[config.mk]
export PLATFORM = ihp-sg13g2
export DESIGN_NAME = trig_sequencer
export DESIGN_NICKNAME = d
export VERILOG_FILES = /design/src/rtl/trig_sequencer_pkg.sv /design/src/rtl/trig_sign_fix.sv /design/src/rtl/trig_sequencer.sv
export SDC_FILE = /design/constraint.sdc
export NUM_CORES = 1
export LEC_CHECK = 0
export ABC_CLOCK_PERIOD_IN_PS = 3520
export BUFFER_PORTS_ARGS = -buffer_cell sg13g2_buf_1
export CELL_PAD_IN_SITES_DETAIL_PLACEMENT = 2
export CELL_PAD_IN_SITES_GLOBAL_PLACEMENT = 2
export CORE_ASPECT_RATIO = 1.5
export CORE_MARGIN = 25
export CORE_UTILIZATION = 34
export CTS_CLUSTER_SIZE = 6
export DETAILED_ROUTE_END_ITERATION = 8
export GPL_ROUTABILITY_DRIVEN = 1
export PLACE_DENSITY = 0.9
export SLEW_MARGIN = 20
export SYNTH_ARGS = -nofsm -noshare
export SYNTH_HDL_FRONTEND = slang
export SYNTH_SLANG_ARGS = --single-unit
[constraint.sdc]
create_clock -name clk -period 3.52 [get_ports clk]
set_clock_uncertainty 0.05 [all_clocks]
set_input_delay 0.352 -clock clk [delete_from_list [all_inputs] [get_ports clk]]
set_output_delay 0.352 -clock clk [all_outputs]
set_load 0.05 [all_outputs]
[src/rtl/trig_sequencer_pkg.sv]
// Shared definitions for the trig sequencer block.
//   DATA_WIDTH  : width of angles in degrees (request, divider and core paths)
//   trig_func_e : function codes carried on req_func / core_func
package trig_sequencer_pkg;

    localparam int DATA_WIDTH = 16;

    typedef enum logic [1:0] {
        FUNC_SIN  = 2'b00,
        FUNC_COS  = 2'b01,
        FUNC_TAN  = 2'b10,
        FUNC_RSVD = 2'b11
    } trig_func_e;

    // True when the code selects a function the core can evaluate.
    function automatic logic func_is_valid(input logic [1:0] func);
        return trig_func_e'(func) != FUNC_RSVD;
    endfunction

endpackage

[src/rtl/trig_sign_fix.sv]
// Applies the quadrant sign to an unsigned-magnitude core result.
// The core only evaluates f(r) for a reduced angle 0..90, so the sign of the
// true result depends on the quadrant of the original angle:
//   sin negative in q2/q3, cos negative in q1/q2, tan negative in q1/q3.
// The sign is applied by flipping bit 63 of the IEEE double; all other bits
// pass through untouched (a zero magnitude is flipped as well, giving -0.0).
// Ports:
//   quadrant  in  2   quadrant latched from the divider
//   func      in  2   function code
//   magnitude in  64  core result
//   result    out 64  signed result
module trig_sign_fix
    import trig_sequencer_pkg::*;
(
    input  logic [1:0]  quadrant,
    input  logic [1:0]  func,
    input  logic [63:0] magnitude,
    output logic [63:0] result
);

    logic neg;

    always_comb begin
        neg = 1'b0;
        case (trig_func_e'(func))
            FUNC_SIN: neg = (quadrant == 2'd2) || (quadrant == 2'd3);
            FUNC_COS: neg = (quadrant == 2'd1) || (quadrant == 2'd2);
            FUNC_TAN: neg = (quadrant == 2'd1) || (quadrant == 2'd3);
            default:  neg = 1'b0;
        endcase
    end

    assign result = {magnitude[63] ^ neg, magnitude[62:0]};

endmodule

[src/rtl/trig_sequencer.sv]
// Sequences one trig evaluation: latch request, run the range-reduction
// divider, start the core, wait for its result (with timeout), apply the
// quadrant sign and hold the response until it is taken.
// Parameters:
//   DIV_LAT  divider cycles from en_divider to valid quadrant/data_out
//   TIMEOUT  cycles allowed in WAIT for core_done before an error response
// Ports:
//   clk, reset_n                    clock, asynchronous active-low reset
//   req_valid/req_ready/req_angle/req_func      request channel
//   resp_valid/resp_ready/resp_result/resp_err  response channel
//   en_divider/div_data_in/div_quadrant/div_data_out  divider interface
//   core_start/core_angle/core_func/core_done/core_result  core interface
//   dbg_state                       current FSM state (observation only)
//
// Handshakes: a transfer happens on a rising edge where valid && ready.
// req_ready is high only in IDLE; resp_valid and its payload stay constant
// from entry into RESP until the edge where resp_ready is seen high. Only one
// operation is ever in flight.
module trig_sequencer
    import trig_sequencer_pkg::*;
#(
    parameter int DIV_LAT = 1,
    parameter int TIMEOUT = 64
) (
    input  logic                  clk,
    input  logic                  reset_n,
    input  logic                  req_valid,
    output logic                  req_ready,
    input  logic [DATA_WIDTH-1:0] req_angle,
    input  logic [1:0]            req_func,
    output logic                  resp_valid,
    input  logic                  resp_ready,
    output logic [63:0]           resp_result,
    output logic                  resp_err,
    output logic                  en_divider,
    output logic [DATA_WIDTH-1:0] div_data_in,
    input  logic [1:0]            div_quadrant,
    input  logic [DATA_WIDTH-1:0] div_data_out,
    output logic                  core_start,
    output logic [DATA_WIDTH-1:0] core_angle,
    output logic [1:0]            core_func,
    input  logic                  core_done,
    input  logic [63:0]           core_result,
    output logic [2:0]            dbg_state
);

    typedef enum logic [2:0] {
        IDLE = 3'd0,
        DIV  = 3'd1,
        CORE = 3'd2,
        WAIT = 3'd3,
        RESP = 3'd4
    } state_e;

    localparam int DIV_CNT_W  = $clog2(DIV_LAT + 2);
    localparam int WAIT_CNT_W = $clog2(TIMEOUT + 1);
    // DIV lasts DIV_LAT+1 cycles: counter runs 0..DIV_LAT.
    localparam logic [DIV_CNT_W-1:0]  DIV_LAST  = DIV_CNT_W'(DIV_LAT);
    // WAIT lasts at most TIMEOUT cycles: counter runs 0..TIMEOUT-1.
    localparam logic [WAIT_CNT_W-1:0] WAIT_LAST = WAIT_CNT_W'(TIMEOUT - 1);

    state_e                  state;
    logic [DIV_CNT_W-1:0]    div_cnt;
    logic [WAIT_CNT_W-1:0]   wait_cnt;
    logic [1:0]              func_q;
    logic [1:0]              quad_q;
    logic [63:0]             signed_result;

    trig_sign_fix u_sign_fix (
        .quadrant  (quad_q),
        .func      (func_q),
        .magnitude (core_result),
        .result    (signed_result)
    );

    assign dbg_state = state;

    always_ff @(posedge clk or negedge reset_n) begin
        if (!reset_n) begin
            state       <= IDLE;
            req_ready   <= 1'b1;
            resp_valid  <= 1'b0;
            resp_result <= '0;
            resp_err    <= 1'b0;
            en_divider  <= 1'b0;
            div_data_in <= '0;
            core_start  <= 1'b0;
            core_angle  <= '0;
            core_func   <= '0;
            div_cnt     <= '0;
            wait_cnt    <= '0;
            func_q      <= '0;
            quad_q      <= '0;
        end else begin
            core_start <= 1'b0;
            case (state)
                IDLE: begin
                    if (req_valid) begin
                        req_ready <= 1'b0;
                        func_q    <= req_func;
                        if (!func_is_valid(req_func)) begin
                            // Reserved code: answer with an error, skip the datapath.
                            state       <= RESP;
                            resp_valid  <= 1'b1;
                            resp_err    <= 1'b1;
                            resp_result <= '0;
                        end else begin
                            state       <= DIV;
                            en_divider  <= 1'b1;
                            div_data_in <= req_angle;
                            div_cnt     <= '0;
                        end
                    end
                end
                DIV: begin
                    if (div_cnt == DIV_LAST) begin
                        // Divider output is valid now; core_angle holds the
                        // latched reduced angle from here on.
                        quad_q      <= div_quadrant;
                        core_angle  <= div_data_out;
                        core_func   <= func_q;
                        core_start  <= 1'b1;
                        en_divider  <= 1'b0;
                        div_data_in <= '0;
                        state       <= CORE;
                    end else begin
                        div_cnt <= div_cnt + 1'b1;
                    end
                end
                CORE: begin
                    wait_cnt   <= '0;
                    core_angle <= '0;
                    core_func  <= '0;
                    state      <= WAIT;
                end
                WAIT: begin
                    if (core_done) begin
                        state       <= RESP;
                        resp_valid  <= 1'b1;
                        resp_err    <= 1'b0;
                        resp_result <= signed_result;
                    end else if (wait_cnt == WAIT_LAST) begin
                        state       <= RESP;
                        resp_valid  <= 1'b1;
                        resp_err    <= 1'b1;
                        resp_result <= '0;
                    end else begin
                        wait_cnt <= wait_cnt + 1'b1;
                    end
                end
                RESP: begin
                    if (resp_ready) begin
                        state       <= IDLE;
                        resp_valid  <= 1'b0;
                        resp_err    <= 1'b0;
                        resp_result <= '0;
                        req_ready   <= 1'b1;
                    end
                end
                default: begin
                    state     <= IDLE;
                    req_ready <= 1'b1;
                end
            endcase
        end
    end

endmodule

==> reports/qor.yml, run 1 <==
gp_congestion: 0.5548
drive_above_1_share_pct: 6.235
clockBufferDepth: 3
crit_required_ns: 3.70
clkSinkCount: 119
hold_viol_final: 0
drt-pass1-iter-count: 4
cts_buffers: 49
tns_ns: 0
synth_seq_cells: 119
max-slew-margin-rel_pct: 81.13
use_metal4_pct: 0.1394
drc_errors: 0
final_nets: 948
critPathLaunchType: "register"
gr-total-overflow: 0
synth_cell_types: 29
taps: 0
ys.flop_type: "dfrbpq_1"
num_vias: 4720
drv_fanout: 1
vias_per_cell: 5.553
synth_top_area_share_pct: 61.54
peakVddDrop_mv: 7.993
syn_nets: 662
worst_slew_pin_slew_ns: 0.4732
clk_latency_ns: 0.36
hold_path.class: "in -> reg"
fin_area_um2: 12580
slew_viol_final: 0
antenna_found_initial: 0
end_kind: "register"
ctsHoldBuffers: 0
synth_top_area_cell: "dfrbpq_1"
period_share_pct: 59.01
synthesis.instances: 557
cts_setup_buffers: 0
crit_fanout: 8
drtAntennaViolNets: 0
yosysWarningCount: 1
cts_root_buffer: "buf_8"
start_util_pct: 34.81
synth_most_common_cell: "dfrbpq_1"
reg2reg_slack_ns: 1.44
synthTopCellsByArea: "dfrbpq_1, o21ai_1, nand2_1, inv_1, nand3_1"
status: "finished with violations"
port_buffers: 210
avgSynthCellArea_um2: 17.01
post-route-min-period_ns: 2.077
violations: "max-fanout violations"
gr-usage-metal3_pct: 12.33
arrival_ns: 2.26
routedWlPerCell_um: 33.30
row_count: 53
setup_ws_ns: 1.443
core-area_um2: 27210
fmax_mhz: 481.4
critPathKind: "reg -> reg"
hpwl_mm: 21.64
grt_max_degree: 17
metal2_usage_pct: 20.67
p_leak_nw: 977.3
place_worst_setup_slack_ns: 1.456
p_total_w: 0.007017
area_growth_pct: 32.81
die-area_um2: 47400
ys_top_cells_by_count: "dfrbpq_1, inv_1, o21ai_1"
die_h_um: 254.4
rsz0062_at_grt: "no"
crit_end: "resp_result[12]$_DFFE_PN0P_"
max-cap-violations: 0
track_usage_pct: 8.082
wirelength_mm: 28.31
fp.dieW_um: 186.3
grt_pass1_vias: 5274
finalSetupViolations: 0
ios: 211
cts.clk_slew.worst_paths_ns: 0.03
hold_ws_ns: 0.09635
fillCellCount: 1753
cts_resized: 0
drt_iter0_markers: 283
grt_pass1_wl_mm: 42.08
grt.busiest_layer: "Metal2"
worst_r2r_path_depth: 7
cts_tree: "done"
yosysSeqAreaShare_pct: 61.54
synth_area_um2: 9473
r2r-end: "resp_result[12]$_DFFE_PN0P_"
h-tree-depth: 5
power_density_nw_per_um2: 557.8
crit_start: "wait_cnt[2]$_DFFE_PN0P_"
diodes: 0
r2r_start: "wait_cnt[2]$_DFFE_PN0P_"
dpl_cell_area_um2: 11030
## through the flow
step                      std cells  util [%]
after floorplan                 557         -
after global placement          792     40.52
after detailed placement        792     40.52
after CTS                       850     46.23
after global routing            850     46.23
final                           850     46.23
## layer usage
layer | vias to the layer above | part of all wire, % | wire length (um)
Metal2 | 2240 | 55 | 15630
Metal1 | 2445 | - | -
Metal5 | - | 0.11 | 30
Metal3 | 31 | 44 | 12370
Metal4 | 4 | 0.99 | 280
## state kept, by name (all words and copies together) (netlist names)
| name | count |
|---|---|
| quad_q | 2 |
| resp_err | 1 |
| core_start | 1 |
| req_ready | 1 |
| core_angle | 16 |
| en_divider | 1 |
| wait_cnt | 7 |
| div_data_in | 16 |
| dbg_state | 3 |
| core_func | 2 |
| resp_result | 64 |
| div_cnt | 2 |
| resp_valid | 1 |
| func_q | 2 |
## worst max-delay path, cell delays in order (launching register included)
cell and delay (ns):
dfrbpq_1 0.23, nand3_1 0.19, or4_1 0.29, a221oi_1 0.44, buf_1 0.23, buf_1 0.19, buf_1 0.22, o21ai_1 0.11
## cell usage in the layout (no fill, tap or decap)
cell | synthesis | routed
and4_1 | 1 | 1
nand3_1 | 26 | 26
o21ai_1 | 108 | 108
buf_1 | 14 | 265
a22oi_1 | 3 | 3
nor2b_1 | 4 | 4
nand4_1 | 2 | 2
nor3_2 | 1 | 1
a21oi_1 | 9 | 9
nand2_1 | 89 | 89
nor2_1 | 9 | 9
nor4_1 | 3 | 3
mux2_1 | 6 | 6
dfrbpq_1 | 119 | 119
a221oi_1 | 3 | 3
or2_2 | 1 | 1
nand3b_1 | 3 | 3
nor2_2 | 2 | 2
inv_1 | 110 | 119
a21o_1 | 3 | 3
nand2b_1 | 6 | 6
buf_8 | 8 | 33
nor3_1 | 7 | 7
or2_1 | 3 | 3
buf_16 | 0 | 16
and2_1 | 3 | 3
and3_1 | 4 | 4
or4_1 | 2 | 2
## power by group
group / total [W] / switching [W] / internal [W]
sequential: 0.00293 / 0.000230 / 0.00270
combinational: 0.00218 / 0.00168 / 0.000502
clock: 0.00190 / 0.000550 / 0.00135
total: 0.00702 / 0.00246 / 0.00456
## final cells by class
cell class	count	area, um^2	area share, %
clock buffers	49	1504	11.96
repair buffers	265	1923	15.29
flip-flops and latches	119	5830	46.34
multi-input cells	298	2676	21.27
clock inverters	9	48.99	0.3894
inverters	110	598.8	4.759
## kinds of logic (layout without fill, tap and decap cells)
logic type | Yosys count | in the layout | synth area share [%]
and+or+nand+nor | 166 | 166 | 14.69
buffers and inverters | 140 | 433 | 10.21
AOI/OAI and AO/OA | 126 | 126 | 12.41
DFF | 119 | 119 | 61.54
muxes | 6 | 6 | 1.149
## how the worst min path moves through the flow
stage	from	end	slack, ns	cells after the start
6_report	req_angle[3]	div_data_in[3]$_DFFE_PN0P_	0.1	3
5_1_grt	core_result[41]	resp_result[41]$_DFFE_PN0P_	0.07	3
4_1_cts	core_result[41]	resp_result[41]$_DFFE_PN0P_	0.08	3
3_5_place_dp	div_cnt[1]$_DFFE_PN0P_	div_cnt[1]$_DFFE_PN0P_	0.22	1
3_3_place_gp	div_cnt[1]$_DFFE_PN0P_	div_cnt[1]$_DFFE_PN0P_	0.22	1
2_1_floorplan	div_cnt[1]$_DFFE_PN0P_	div_cnt[1]$_DFFE_PN0P_	0.21	1
(Power assumes the default switching activity.)
==> inputs of run 2 (changes only) <==
--- a/config.mk
+++ b/config.mk
@@ -5,17 +5,18 @@
 export SDC_FILE = /design/constraint.sdc
 export NUM_CORES = 1
 export LEC_CHECK = 0
-export ABC_CLOCK_PERIOD_IN_PS = 3520
+export ABC_AREA = 1
+export ABC_CLOCK_PERIOD_IN_PS = 2110
 export BUFFER_PORTS_ARGS = -buffer_cell sg13g2_buf_1
 export CELL_PAD_IN_SITES_DETAIL_PLACEMENT = 2
 export CELL_PAD_IN_SITES_GLOBAL_PLACEMENT = 2
 export CORE_ASPECT_RATIO = 1.5
 export CORE_MARGIN = 25
-export CORE_UTILIZATION = 34
+export CORE_UTILIZATION = 32
 export CTS_CLUSTER_SIZE = 6
 export DETAILED_ROUTE_END_ITERATION = 8
 export GPL_ROUTABILITY_DRIVEN = 1
-export PLACE_DENSITY = 0.9
+export PLACE_DENSITY = 0.85
 export SLEW_MARGIN = 20
 export SYNTH_ARGS = -nofsm -noshare
 export SYNTH_HDL_FRONTEND = slang
==> constraint.sdc (replaced) <==
create_clock -name clk -period 2.11 [get_ports clk]
set_clock_uncertainty 0.05 [all_clocks]
set_input_delay 0.211 -clock clk [delete_from_list [all_inputs] [get_ports clk]]
set_output_delay 0.211 -clock clk [all_outputs]
set_load 0.05 [all_outputs]
==> run 2 against run 1 <==
The flow still finishes with violations (max-fanout violations). Global-route usage rose by 0.98 points. Sequential share of layout area fell by 5.7 points. Worst setup slack got worse by 1.0 ns. Synthesized area rose by 1.4%. Worst hold slack got worse by 0.053 ns. Maximum frequency rose by 23%. First-iteration DRC count fell by 9.2%. Via count rose by 10%. Power rose by 72%. Sequential cell count did not move. Critical endpoint is now resp_result[56]$_DFFE_PN0P_.
==> reports/qor.yml, run 2 <==
largest_reg_flops: 64  # unchanged
synth_top_area_share_pct: 60.69  # -0.85 points
pwr-share-clk_pct: 26.5  # -0.6 points
hpwl_mm: 21.07  # -2.7%
power_density_nw_per_um2: 838.6  # +50%
cp_slowest_cell: "dfrbpq_1"
drtAntennaViolNets: 0  # unchanged
wl_metal4_um: 455  # +63%
drt-pass1-iter-count: 4  # unchanged
dp.cells: 798  # +0.76%
yosysWarningCount: 1  # unchanged
p_total_w: 0.01204  # +72%
cts.clk_slew.worst_paths_ns: 0.02  # about the same
taps: 0  # unchanged
gr-total-overflow: 0  # unchanged
grt_max_degree: 17  # unchanged
cts_root_buffer: "buf_8"
routedWlPerCell_um: 35.08  # +5.3%
synth_area_um2: 9605  # +1.4%
top_register: "resp_result"
finalSetupViolations: 0  # unchanged
synth_top_area_cell: "dfrbpq_1"
layout_common_cells: "buf_1, nand2_1, dfrbpq_1"
wirelength_mm: 33.50  # +18%
core-area_um2: 29240  # +7.4%
synthesis.instances: 550  # -1.3%
reg2reg_slack_ns: 0.43  # -1.02 ns
crit_required_ns: 2.30  # -1.40 ns
p_int_w: 0.007675  # +68%
critPathKind: "reg -> reg"
cts_buffers: 49  # unchanged
wl_metal3_mm: 14.52  # +17%
ys.flop_type: "dfrbpq_1"
fmax_mhz: 593.8  # +23%
wl_metal2_mm: 18.52  # +19%
crit_fanout: 8  # unchanged
seqPwrFrac_pct: 40.7  # -1.1 points
synthTopCellsByArea: "dfrbpq_1, nand2_1, nand2_2, o21ai_1, inv_1"
die-area_um2: 50200  # +5.9%
switching_share_pct: 36.22  # +1.2 points
h-tree-depth: 5  # unchanged
path_cells: "inv_4 -> nor2_2 -> nand2_2 -> inv_4 -> nand2_2 -> inv_4 -> nand2_2 -> nand3_1 -> buf_2 -> buf_2 -> buf_1 -> nand2_1 -> nand2_1"
grt_pass1_wl_mm: 49.64  # +18%
critPathMaxStageDelay_ns: 0.23  # -0.21 ns
antenna_found_initial: 0  # unchanged
critPathLaunchType: "register"
drc_errors: 0  # unchanged
worst_slew_pin_slew_ns: 0.3406  # -0.1326 ns
clk_latency_ns: 0.37  # about the same
num_vias: 5195  # +10%
peakVddDrop_mv: 18.27  # +130%
status: "finished with violations"
clockBufferDepth: 3  # unchanged
tns_ns: 0  # unchanged
syn_nets: 655  # -1.1%
synth_most_common_cell: "nand2_1"
setup_ws_ns: 0.4259  # -1.017 ns
yosysSeqAreaShare_pct: 60.69  # -0.85 points
synth_cell_types: 24  # -17%
drv_fanout: 1  # unchanged
crit_start: "dbg_state[1]$_DFFE_PN0P_"
post-route-min-period_ns: 1.684  # -0.3930 ns
track_usage_pct: 9.060  # +0.98 points
r2r_start: "dbg_state[1]$_DFFE_PN0P_"
instances_no_fill: 955  # +12%
p_leak_nw: 1033  # +5.7%
worst_r2r_path_depth: 13  # +6
diodes: 0  # unchanged
gp_congestion: 0.5778  # +4.1%
max-slew-margin-rel_pct: 86.42  # +5.3 points
grt_pass1_vias: 5914  # +12%
whs_endpoint: "dbg_state[2]$_DFFE_PN0P_"
row_count: 55  # +3.8%
rsz0062_at_grt: "no"
holdPathStages: 3  # unchanged
cts_resized: 0  # unchanged
drt_iter0_markers: 257  # -9.2%
layout_commonest_cell: "buf_1"
reg_top3: "resp_result (64), core_angle (16), div_data_in (16)"
hold_viol_final: 0  # unchanged
topRoutingLayerUsed: "Metal5"
slew_viol_final: 0  # unchanged
p_switching_w: 0.004360  # +77%
avgSynthCellArea_um2: 17.46  # +2.7%
period_share_pct: 79.82  # +21 points
fp.dieW_um: 191.5  # +2.8%
port_buffers: 210  # unchanged
end_kind: "register"
ios: 211  # unchanged
vias_per_cell: 5.440  # -2.0%
hp-start: "resp_ready"
hold_ws_ns: 0.04347  # -0.05287 ns
die_h_um: 262.2  # +3.0%
ys_top_cells_by_count: "nand2_1, dfrbpq_1, nand2_2"
r2r-end: "resp_result[56]$_DFFE_PN0P_"
start_util_pct: 32.85  # -2.0 points
final_nets: 1053  # +11%
max-cap-violations: 0  # unchanged
hold_path.class: "in -> reg"
arrival_ns: 1.88  # -0.38 ns
area_growth_pct: 49.43
drive_above_1_share_pct: 15.50  # +9.3 points
synth_seq_cells: 119  # unchanged
clkSinkCount: 119  # unchanged
place_worst_setup_slack_ns: 0.4859  # -0.9697 ns
pwr-share-comb_pct: 32.8  # +1.7 points
cts_tree: "done"
violations: "max-fanout violations"
## run 2: power by group through the flow
stage / clock (W) / sequential, W / combinational [W]
floorplan: 0 / 0.00629 / 0.00133
global placement: 0 / 0.00483 / 0.00365
detailed placement: 0 / 0.00486 / 0.00372
CTS: 0.00320 / 0.00485 / 0.00386
global route: 0.00335 / 0.00497 / 0.00426
finish: 0.00319 / 0.00490 / 0.00395
## run 2: worst max-delay path by stage
stage / end / slack, ns / cells past startpoint
after floorplan: resp_result[15]$_DFFE_PN0P_ / 0.71 / 13
after global placement: resp_result[41]$_DFFE_PN0P_ / 0.54 / 8
after detailed placement: resp_result[56]$_DFFE_PN0P_ / 0.49 / 13
after CTS: resp_result[55]$_DFFE_PN0P_ / 0.46 / 13
after global routing: resp_result[27]$_DFFE_PN0P_ / 0.27 / 8
final: resp_result[56]$_DFFE_PN0P_ / 0.43 / 13
## run 2: layout make-up
| class | instances | area, um^2 |
|---|---|---|
| Clock buffer | 49 | 1504 |
| Clock inverter | 9 | 48.99 |
| Fill cell | 1837 | 14890 |
| Inverter | 59 | 337.5 |
| Multi-Input combinational cell | 352 | 3059 |
| Sequential cell | 119 | 5830 |
| Timing Repair Buffer | 367 | 3574 |
## run 2: through the flow
step,instance area [um^2],util (%)
2_1_floorplan,9605,-
3_3_place_gp,11180,38.25
3_5_place_dp,11180,38.25
4_1_cts,14350,49.09
5_1_grt,14350,49.09
6_report,14350,49.09
## run 2: cell families after synthesis
kind of cell           count (synthesis)  synth area share (%)
XOR/XNOR                               2                0.3022
AO/OA/AOI/OAI                         51                 4.855
AND/OR/NAND/NOR                      298                 26.50
multiplexers                           1                0.1889
flip-flops                           119                 60.69
buffers and inverters                 79                 7.461
## run 2: timing repair
item	in CTS	in global routing
hold buffers	99	0
endpoints found under the hold margin	99	0
setup buffers	0	0
## run 2: critical path: cells and delay by family, from the launching register on
| kind | cells | cell delay (ns) |
|---|---|---|
| buffers and inverters | 6 | 0.61 |
| and+or+nand+nor | 7 | 0.68 |
| DFF | 1 | 0.23 |
## run 2: layer usage
metal / global-route usage [%] / vias to the layer above
Metal1: - / 2592
Metal2: 23.80 / 2534
Metal3: 13.51 / 67
Metal4: 0 / 2
Metal5: 0 / -
